$ cat src/rtl/parsepacket_if.sv
// Bus between the lasernet receive deserializer side and the packet parser.
// The master drives packets and sequence control; the slave (parser) returns fields and the BRAM write.
interface parsepacket_if;
    logic         control;
    logic [31:0]  IRS;
    logic         init;
    logic         readyin;
    logic [223:0] packet;
    logic         busy;
    logic [31:0]  seq;
    logic [31:0]  ack;
    logic [8:0]   flags;
    logic [15:0]  window;
    logic [31:0]  index;
    logic [63:0]  datain;
    logic         we;
    logic [31:0]  expected;
    logic         valid;
    logic         inorder;
    logic         readyout;
    logic [15:0]  badcount;

    modport master (
        output control, IRS, init, readyin, packet,
        input  busy, seq, ack, flags, window, index, datain, we,
               expected, valid, inorder, readyout, badcount
    );

    modport slave (
        input  control, IRS, init, readyin, packet,
        output busy, seq, ack, flags, window, index, datain, we,
               expected, valid, inorder, readyout, badcount
    );
endinterface

$ cat src/rtl/parsepacket.sv
// Lasernet receive parser: latches a 224-bit packet, checks its ones-complement checksum,
// and writes in-order data words to the receive BRAM while tracking the next expected sequence.
module parsepacket (
    input  logic          clk,
    input  logic          reset,
    parsepacket_if.slave  bus
);
    typedef enum logic [1:0] {IDLE, CHECK, WRITE, DONE} state_t;

    state_t        state, state_nx;
    logic [223:0]  pkt;
    logic          valid_r, inorder_r;
    logic          we_q, readyout_q, valid_q, inorder_q;
    logic [31:0]   index_q, expected_q;
    logic [15:0]   badcount_q;

    logic [31:0]   sum;
    logic [16:0]   fold;
    logic [15:0]   csum;
    logic          good;
    logic          accept;

    wire [31:0] pkt_seq = pkt[191:160];

    // Octet 5 (words 4 and 5 counting from the LSB) carries the checksum and is left out of the sum.
    always_comb begin
        sum = '0;
        for (int i = 0; i < 14; i++) begin
            if (i != 4 && i != 5)
                sum = sum + {16'd0, pkt[i*16 +: 16]};
        end
        fold = {1'b0, sum[15:0]} + {1'b0, sum[31:16]};
        csum = ~(fold[15:0] + {15'd0, fold[16]});
        good = (csum == pkt[95:80]) && (pkt[79:64] == 16'd0) && (pkt[127:121] == 7'd0);
    end

    assign accept = valid_r && inorder_r && !bus.control;

    always_ff @(posedge clk) begin
        if (reset) state <= IDLE;
        else       state <= state_nx;
    end

    always_comb begin
        state_nx = IDLE;
        case (state)
            IDLE:    state_nx = bus.readyin ? CHECK : IDLE;
            CHECK:   state_nx = WRITE;
            WRITE:   state_nx = DONE;
            DONE:    state_nx = IDLE;
            default: state_nx = IDLE;
        endcase
    end

    always_ff @(posedge clk) begin
        if (reset) begin
            pkt        <= '0;
            valid_r    <= 1'b0;
            inorder_r  <= 1'b0;
            we_q       <= 1'b0;
            index_q    <= '0;
            readyout_q <= 1'b0;
            valid_q    <= 1'b0;
            inorder_q  <= 1'b0;
            expected_q <= bus.IRS + 32'd1;
            badcount_q <= '0;
        end else begin
            we_q       <= 1'b0;
            readyout_q <= 1'b0;
            case (state)
                IDLE: if (bus.readyin) pkt <= bus.packet;
                CHECK: begin
                    valid_r   <= good;
                    inorder_r <= (pkt_seq == expected_q);
                end
                WRITE: if (accept) begin
                    we_q    <= 1'b1;
                    index_q <= pkt_seq - bus.IRS - 32'd1;
                end
                DONE: begin
                    readyout_q <= 1'b1;
                    valid_q    <= valid_r;
                    inorder_q  <= inorder_r;
                    // we_q is high in DONE exactly when the packet was accepted in WRITE.
                    if (we_q) expected_q <= expected_q + 32'd1;
                    if (!valid_r && badcount_q != 16'hFFFF) badcount_q <= badcount_q + 16'd1;
                end
                default: ;
            endcase
            if (bus.init) expected_q <= bus.IRS + 32'd1;
        end
    end

    assign bus.busy     = (state != IDLE);
    assign bus.seq      = pkt_seq;
    assign bus.ack      = pkt[159:128];
    assign bus.flags    = pkt[120:112];
    assign bus.window   = pkt[111:96];
    assign bus.datain   = pkt[63:0];
    assign bus.index    = index_q;
    assign bus.we       = we_q;
    assign bus.expected = expected_q;
    assign bus.valid    = valid_q;
    assign bus.inorder  = inorder_q;
    assign bus.readyout = readyout_q;
    assign bus.badcount = badcount_q;
endmodule

$ cat src/flat_wrapper.sv
// flat-port wrapper written by rule: the top's interface ports become plain ports
module parsepacket_flat 
  (clk, reset, bus_control, bus_IRS, bus_init, bus_readyin, bus_packet, bus_busy, bus_seq, bus_ack, bus_flags, bus_window, bus_index, bus_datain, bus_we, bus_expected, bus_valid, bus_inorder, bus_readyout, bus_badcount);
  parsepacket_if bus_i ();
  input  logic clk;
  input  logic reset;
  input wire logic [$bits(bus_i.control)-1:0] bus_control;
  input wire logic [$bits(bus_i.IRS)-1:0] bus_IRS;
  input wire logic [$bits(bus_i.init)-1:0] bus_init;
  input wire logic [$bits(bus_i.readyin)-1:0] bus_readyin;
  input wire logic [$bits(bus_i.packet)-1:0] bus_packet;
  output wire logic [$bits(bus_i.busy)-1:0] bus_busy;
  output wire logic [$bits(bus_i.seq)-1:0] bus_seq;
  output wire logic [$bits(bus_i.ack)-1:0] bus_ack;
  output wire logic [$bits(bus_i.flags)-1:0] bus_flags;
  output wire logic [$bits(bus_i.window)-1:0] bus_window;
  output wire logic [$bits(bus_i.index)-1:0] bus_index;
  output wire logic [$bits(bus_i.datain)-1:0] bus_datain;
  output wire logic [$bits(bus_i.we)-1:0] bus_we;
  output wire logic [$bits(bus_i.expected)-1:0] bus_expected;
  output wire logic [$bits(bus_i.valid)-1:0] bus_valid;
  output wire logic [$bits(bus_i.inorder)-1:0] bus_inorder;
  output wire logic [$bits(bus_i.readyout)-1:0] bus_readyout;
  output wire logic [$bits(bus_i.badcount)-1:0] bus_badcount;
  assign bus_i.control = bus_control;
  assign bus_i.IRS = bus_IRS;
  assign bus_i.init = bus_init;
  assign bus_i.readyin = bus_readyin;
  assign bus_i.packet = bus_packet;
  assign bus_busy = bus_i.busy;
  assign bus_seq = bus_i.seq;
  assign bus_ack = bus_i.ack;
  assign bus_flags = bus_i.flags;
  assign bus_window = bus_i.window;
  assign bus_index = bus_i.index;
  assign bus_datain = bus_i.datain;
  assign bus_we = bus_i.we;
  assign bus_expected = bus_i.expected;
  assign bus_valid = bus_i.valid;
  assign bus_inorder = bus_i.inorder;
  assign bus_readyout = bus_i.readyout;
  assign bus_badcount = bus_i.badcount;
  parsepacket u_core (.clk(clk), .reset(reset), .bus(bus_i));
endmodule
$ cat config.mk
export PLATFORM = asap7
export DESIGN_NAME = parsepacket_flat
export DESIGN_NICKNAME = d
export VERILOG_FILES = /design/src/rtl/parsepacket_if.sv /design/src/rtl/parsepacket.sv /design/src/flat_wrapper.sv
export SDC_FILE = /design/constraint.sdc
export NUM_CORES = 1
export LEC_CHECK = 0
export BUFFER_PORTS_ARGS = -buffer_cell BUFx4_ASAP7_75t_R
export CELL_PAD_IN_SITES_DETAIL_PLACEMENT = 1
export CELL_PAD_IN_SITES_GLOBAL_PLACEMENT = 2
export CORE_MARGIN = 2.5
export CORE_UTILIZATION = 39
export CORNER = BC
export CTS_CLUSTER_SIZE = 8
export DETAILED_ROUTE_END_ITERATION = 16
export PLACE_DENSITY = 0.9
export SLEW_MARGIN = 20
export SYNTH_ARGS = -nofsm -noshare
export SYNTH_HDL_FRONTEND = slang
export SYNTH_SLANG_ARGS = --single-unit
$ cat constraint.sdc
# times in ps, capacitances in fF
create_clock -name clk -period 1580 [get_ports clk]
set_input_delay 237 -clock clk [delete_from_list [all_inputs] [get_ports clk]]
set_output_delay 237 -clock clk [all_outputs]
set_load 2 [all_outputs]
* Yosys cells after proc, flatten, opt, wreduce, memory -nomap -nowiden
Index checks and enable logic that the tools add are counted.
** Word-level totals
- Bits in registers :: 312
- Input bits :: 261
- Output and inout bits :: 238
- Word-level logic and storage cells :: 63
** Operators by class
- Add/subtract/negate cells :: 18
- Equal/unequal tests :: 6
- Mux-type cells :: 8
- Bitwise gates (word level) :: 2
- Reductions and logical operators :: 18
** Operators by type and width (count)
- adder 32 x 16 -> 32 bit :: 10
- 2-to-1 mux 32 bit :: 4
- adder 32 x 1 -> 32 bit (second input constant) :: 2
- adder 16 x 16 -> 17 bit :: 2
- == test 32 bit :: 1
- subtractor 32 x 1 -> 32 bit (second input constant) :: 1
- subtractor 32 bit :: 1
- adder 16 x 1 -> 16 bit :: 1
- adder 16 x 1 -> 16 bit (second input constant) :: 1
- == test 16 bit :: 1
- logical NOT 16 bit :: 1
- != test 16 bit (second input constant) :: 1
- NOT 16 bit :: 1
- one-hot mux 2 bit (4 select lines) :: 1
- AND reduction 2 bit :: 4
- logical NOT 7 bit :: 1
- nonzero test 3 bit :: 2
- logical AND 1 bit :: 5
- == test 2 bit (second input constant) :: 2
- 2-to-1 mux 1 bit :: 3
- == test 2 x 1 -> 1 bit (second input constant) :: 1
- logical NOT 1 bit :: 2
- logical NOT 2 bit :: 1
- nonzero test 2 bit :: 1
- 2 further kinds :: 2

* Logic depth before layout (Yosys ltp)
Gate-level depths: netlist (run 1).
- Depth after elaboration :: 17
- Mapped depth :: 40

* Worst setup path after synthesis (run 1)
Ideal clock, no wire load.
- Path kind :: flip-flop to flip-flop
- Start :: reg u_core.pkt[16]
- End :: reg u_core.valid_r
- Arrival time :: 999.6 ps
- Setup slack :: 565.3 ps
- Cell stages (with the launch flop) :: 38
- Buffers on the path :: 2
- Period minus slack after synthesis :: 1014.7 ps
- Path through :: DFFHQNx1 NOR2x1 FAx1 MAJx2 MAJx2 MAJx2 MAJx2 MAJx2 MAJx2 MAJx2 MAJx2 MAJx2 MAJx2 AO221x1 AO22x1 FAx1 INVx1 FAx1 [2 not listed] FAx1 FAx1 FAx1 BUFx2 OA22x2 OA22x2 AO32x1 AND3x1 OA221x2 MAJx2 OA211x2 BUFx2 NAND2x1 XNOR2x2 OAI22x1 AND5x1 AND5x1 OA21x2
** On the way
- Cells in the longest elaborated chain, start to end :: 17
** Ends and longest elaborated chain
- from (decl) :: RTL line parsepacket.sv:11 : logic [223:0] pkt;
- from (signal assigned) :: RTL line parsepacket.sv:71 : IDLE: if (bus.readyin) pkt <= bus.packet;
- adder 16 x 16 -> 17 bit :: RTL line parsepacket.sv:30 : sum = sum + {16'd0, pkt[i*16 +: 16]};
- adder 32 x 16 -> 32 bit (10 in a row) :: RTL line parsepacket.sv:30
- adder 16 x 16 -> 17 bit :: RTL line parsepacket.sv:32 : fold = {1'b0, sum[15:0]} + {1'b0, sum[31:16]};
- adder 16 x 1 -> 16 bit :: RTL line parsepacket.sv:33 : csum = ~(fold[15:0] + {15'd0, fold[16]});
- NOT 16 bit :: RTL line parsepacket.sv:33
- == test 16 bit :: RTL line parsepacket.sv:34 : good = (csum == pkt[95:80]) && (pkt[79:64] == 16'd0) && (pkt[127:121] == 7'd0);
- logical AND 1 bit (2 in a row) :: RTL line parsepacket.sv:34
- to (signal assigned) :: RTL line parsepacket.sv:73 : valid_r <= good;
- to (decl) :: RTL line parsepacket.sv:12 : logic valid_r, inorder_r;
Every way passes these cells.
A chain may end at the register's enable or synchronous reset.

* Final worst setup path (run 1)
Ends and elaborated chain as after synthesis.

==> results of run 1 <==
## placed cells by master, fill, tap and decap left out, types with 18 or more instances in the layout
cell type,count
AO21x1,66
INVx1,345
OR3x1,34
MAJx2,60
BUFx16f,40
AND2x2,55
XNOR2x2,110
XOR2x2,93
OAI21x1,23
NOR2x1,18
OA211x2,267
FAx1,149
OR2x2,51
OA21x2,33
BUFx4,498
DFFHQNx1,312
AND3x1,50
NAND2x1,293
## metrics by stage
| stage | hold WS, ps | utilization (%) | cell area, um2 | std cells |
|---|---|---|---|---|
| 3_5_place_dp | 45.6 | 44.5 | 339 | 2847 |
| 5_1_grt | 47.1 | 46.4 | 354 | 2895 |
| 2_1_floorplan | 43.9 | - | 301 | 2372 |
| 4_1_cts | 46.1 | 46.3 | 353 | 2894 |
| 3_3_place_gp | 45.4 | 44.5 | 339 | 2847 |
| 6_report | 46.1 | 46.4 | 354 | 2895 |
## how the worst max path moves through the flow
stage,cells after the start,endpoint
after floorplan,37,u_core.valid_r
after global placement,35,u_core.valid_r
after detailed placement,35,u_core.valid_r
after CTS,35,u_core.valid_r
after global routing,35,u_core.valid_r
final,35,u_core.valid_r
## layer usage
layer | vias up | wire (um)
M4 | 367 | 1530
M7 | - | 0
M2 | 12340 | 3440
M6 | 0 | 12
M1 | 7778 | -
M5 | 12 | 572
M3 | 1467 | 4470
## cell usage after synthesis, drive strengths merged (4+ instances only)
cell    instances  area, um2
OAI21          23       2.68
AND4           14       1.43
AND3           50       4.37
AOI21          13       1.52
OA31            4      0.875
OR2            52       4.58
OA211         267       31.1
DFFHQN        312       91.0
BUF           287       20.9
OA22            5      0.729
NAND2         293       25.6
AND2           55       4.81
AND5            6      0.700
OR4            19       1.98
OR5            13       1.52
MAJ            60       7.87
OA21           33       3.37
AO221           8       1.17
AO22           11       1.44
NOR2           18       1.57
XNOR2         113       18.2
INV           346       15.1
AO21           67       5.88
OR3            41       3.73
FA            149       30.4
XOR2           93       14.9
## kinds of logic after synthesis
logic type / Yosys count / synth area share, %
buffers and inverters: 633 / 12.0
AND/OR/NAND/NOR: 564 / 16.9
AO/OA/AOI/OAI: 448 / 17.2
flip-flops: 312 / 30.2
adder cells (fa/ha/maj): 209 / 12.7
XOR/XNOR: 206 / 11.0
## cell type report
cell class / count / share of cell area [%]
clock inverter: 3 / 0.239
clock buffer: 44 / 3.78
timing repair buffer: 507 / 14.7
multi-input combinational: 1427 / 49.2
tap: 256 / 2.11
inverter: 346 / 4.29
sequential: 312 / 25.7
## sequential cells by signal, indices dropped and copies added, names as in the netlist
signal / count
u_core.valid_r: 1
u_core.inorder_r: 1
u_core.bus.readyout: 1
u_core.bus.valid: 1
u_core.bus.we: 1
u_core.bus.index: 32
u_core.bus.expected: 32
u_core.bus.inorder: 1
u_core.pkt: 224
u_core.state: 2
u_core.bus.badcount: 16
## worst max-delay path, delay by kind of cell (launching register included)
family	cells	cell delay, ps
compound gates	9	245
xor+xnor	1	28
fa+ha+maj	18	640
buf+inv	2	28
flops	1	52
simple gates	5	115
==> results.json, run 1 <==
{
  "rsz0062_at_grt": "false",
  "grt_pass1_wl_um": 14000,
  "cts_tree": "done",
  "avgSynthCellArea_um2": 0.127,
  "cts_setup_buffers": 0,
  "syn_inst": 2372,
  "drv_cap": 0,
  "final_max_slew_viol_count": 47,
  "gr-total-overflow": 0,
  "required_ps": 1641,
  "firstDrtPassIters": 4,
  "finalCritPeriodShare_pct": 71.7,
  "finalSetupTns_ps": 0,
  "cts_buffer_depth": 3,
  "synth-seq-cells": 312,
  "synth_area_um2": 301,
  "violations": "max-slew violations",
  "grt_usage_pct": 10.8,
  "cts_resized": 0,
  "diodes": 0,
  "crit_start": "u_core.pkt[16]",
  "r2r_slack_ps": 447,
  "register_area_um2": 91.0,
  "place_ws_ps": 464,
  "die_h_um": 32.8,
  "vias": 21964,
  "yosysUniqueCellTypes": 42,
  "slowest_delay_ps": 131,
  "drt_wl_total_um": 10000,
  "hold_depth": 2,
  "yosysWarningCount": 1,
  "use_m2_pct": 21.3,
  "num-nets-final": 3048,
  "synthFlopType": "DFFHQNx1",
  "final_layout_size_suffix_gt1_share_pct": 47.4,
  "worst_setup_path_end_kind": "flip-flop",
  "syn_nets": 2782,
  "slew_headroom_pct": -14.2,
  "place_congestion": 0.590,
  "die_w_um": 32.8,
  "worst_pin_slew_ps": 365,
  "detailed_place_hpwl_um": 8390,
  "area.growth.synth_to_final_pct": 17.5,
  "min_from": "u_core.bus.index[29]",
  "core_area_um2": 763,
  "cts_buffers": 44,
  "max_freq_ghz": 0.882,
  "finalSetupViolCount": 0,
  "status": "finished with violations",
  "wire_per_inst_um": 3.46,
  "startpoint_type": "flip-flop",
  "dieArea_mm2": 0.00107,
  "fin_crit_ps": 1133,
  "reg2reg_depth": 35,
  "start_util_pct": 39.5,
  "clock_latency_ps": 80,
  "first_iter_violations": 696,
  "ant_nets": 0,
  "hold_buffers": 0,
  "htreeDepth": 2,
  "viasPerCell": 7.59,
  "path_common_cell": "MAJx2",
  "cts_root_buffer": "BUFx8",
  "grtUsagem3_pct": 20.7,
  "crit_arrival_ps": 1194,
  "r2r_end": "u_core.valid_r",
  "ys_seq_area_share_pct": 30.2,
  "grt_max_degree": 132,
  "clk_pin_slew_ps": 8,
  "min_to": "u_core.bus.index[29]",
  "criticalPathCategory": "reg -> reg",
  "multi_input_area_um2": 174,
  "hold_viol_final": 0,
  "core.rowCount": 102,
  "grtUsagem4_pct": 7.69,
  "cp_slowest_cell": "FAx1",
  "top_usage_layer": "M2",
  "pin_count": 499,
  "port_buffers": 498,
  "drc": 0,
  "cp_max_fo": 11,
  "finClkSkew_ps": 11.8,
  "timing.rr.start": "u_core.pkt[16]",
  "hold_path_class": "reg -> reg",
  "grt_pass1_vias": 21071,
  "fin_ws_ps": 447,
  "synth-async-reset-ratio_pct": 0,
  "fill_cells": 4846,
  "clock-sinks": 312
}
Power of run 1 is left out: the tool's default activity adds up to more than one toggle a clock period on the data nets, which glitch-free logic cannot reach.
==> run 2: changes to the inputs <==
CORE_UTILIZATION = 36   (was 39)
PLACE_DENSITY = 0.84   (was 0.9)
clock period = 1130 ps   (was 1580 ps; I/O delays follow)
==> results.json, run 2 (same netlist as run 1, synthesis figures left out) <==
{
  "core.rowCount": 106,
  "final_layout_size_suffix_gt1_share_pct": 47.5,
  "port_buffers": 498,
  "drc": 0,
  "largest_register_ffs": 224,
  "ant_nets": 0,
  "status": "completed",
  "hold_path_class": "reg -> reg",
  "max_freq_ghz": 0.920,
  "die_h_um": 33.9,
  "r2r_slack_ps": 43,
  "cp_slowest_cell": "FAx1",
  "fill_cells": 5029,
  "diodes": 0,
  "cts_buffer_depth": 3,
  "worst_pin_slew_ps": 234,
  "wl_m2_um": 3570,
  "routed-wl-m3_um": 4520,
  "finalSetupViolCount": 0,
  "dieArea_mm2": 0.00115,
  "hold_depth": 2,
  "detailed_place_hpwl_um": 8320,
  "final_common_cell": "BUFx4",
  "cts_buffers": 44,
  "min_from": "u_core.bus.index[30]",
  "final_max_slew_viol_count": 0,
  "drt_wl_total_um": 10000,
  "viasPerCell": 7.51,
  "required_ps": 1192,
  "htreeDepth": 2,
  "min_to": "u_core.bus.index[30]",
  "slowest_delay_ps": 117,
  "pin_count": 499,
  "gr-total-overflow": 0,
  "slew_headroom_pct": 26.9,
  "clock_latency_ps": 78,
  "cts_tree": "done",
  "num-nets-final": 3051,
  "finalSetupTns_ps": 0,
  "crit_arrival_ps": 1149,
  "grt_pass1_vias": 20663,
  "path_common_cell": "MAJx2",
  "area.growth.synth_to_final_pct": 17.9,
  "core_area_um2": 825,
  "fin_crit_ps": 1087,
  "finClkSkew_ps": 10.2,
  "criticalPathCategory": "reg -> reg",
  "grt_max_degree": 144,
  "drv_cap": 0,
  "clk_pin_slew_ps": 9,
  "cp_max_fo": 11,
  "hold_viol_final": 0,
  "regMostFlops": "u_core.pkt",
  "grt_usage_pct": 10.1,
  "first_iter_violations": 547,
  "r2r_end": "u_core.valid_r",
  "wire_per_inst_um": 3.44,
  "start_util_pct": 36.5,
  "cts_root_buffer": "BUFx8",
  "timing.rr.start": "u_core.pkt[16]",
  "grt_pass1_wl_um": 13900,
  "worst_setup_path_end_kind": "flip-flop",
  "mostFrequentLayoutCells": "BUFx4 (498), INVx1 (345), DFFHQNx1 (312)",
  "place_congestion": 0.602,
  "finalCritPeriodShare_pct": 96.2,
  "vias": 21853,
  "clock-sinks": 312,
  "wl_m4_um": 1370,
  "firstDrtPassIters": 4,
  "rsz0062_at_grt": "false",
  "die_w_um": 33.9,
  "cts_resized": 0,
  "startpoint_type": "flip-flop",
  "reg2reg_depth": 35
}
==> run 2: what timing repair did <==
item | CTS | global route
endpoints found under the setup margin | 0 | 1
hold buffers | 0 | 0
setup buffers | 0 | 2
hold endpoints to repair | 0 | 0
==> run 2: layer usage <==
| metal | vias up | track usage [%] |
|---|---|---|
| M7 | - | 0 |
| M6 | 0 | 0 |
| M5 | 4 | 3.13 |
| M4 | 328 | 6.43 |
| M3 | 1315 | 19.5 |
| M2 | 12420 | 20.6 |
| M1 | 7786 | - |
==> run 2: per-stage QoR <==
step / cell area, um2 / util (%) / hold slack [ps] / instances / worst slack [ps]
after floorplan: 301 / - / 43.9 / 2372 / 115
after global placement: 340 / 41.1 / 45.4 / 2856 / 33.6
after detailed placement: 340 / 41.1 / 45.3 / 2856 / 10.7
after CTS: 354 / 42.9 / 46.0 / 2903 / 7.03
after global routing: 355 / 43.0 / 47.3 / 2908 / 11.9
final: 355 / 43.0 / 46.2 / 2908 / 43.5
==> run 2: how the worst max path moves through the flow <==
stage                     cells past startpoint              to            from
after floorplan                              37  u_core.valid_r  u_core.pkt[16]
after global placement                       35  u_core.valid_r  u_core.pkt[16]
after detailed placement                     35  u_core.valid_r  u_core.pkt[16]
after CTS                                    35  u_core.valid_r  u_core.pkt[16]
after global routing                         35  u_core.valid_r  u_core.pkt[16]
final                                        35  u_core.valid_r  u_core.pkt[16]
==> run 2: final cells by class <==
cell class	instances	area [um2]	share of cell area (%)
inverters	346	15.2	4.27
clock buffers	44	13.4	3.77
clock inverters	3	0.846	0.238
multi-input cells	1427	174	49.0
repair buffers	510	52.8	14.9
flip-flops and latches	312	91.0	25.6
well taps	266	7.76	2.19
==> run 2: critical path, delay by kind of cell, from the launching register on <==
family                     cells  cell delay [ps]
AOI/OAI and AO/OA              6              141
xor gates and xnor gates       2               49
adders and majority gates     18              622
buffers and inverters          1               13
DFF                            1               51
and+or+nand+nor                8              187
Power of run 2 is left out for the same reason.
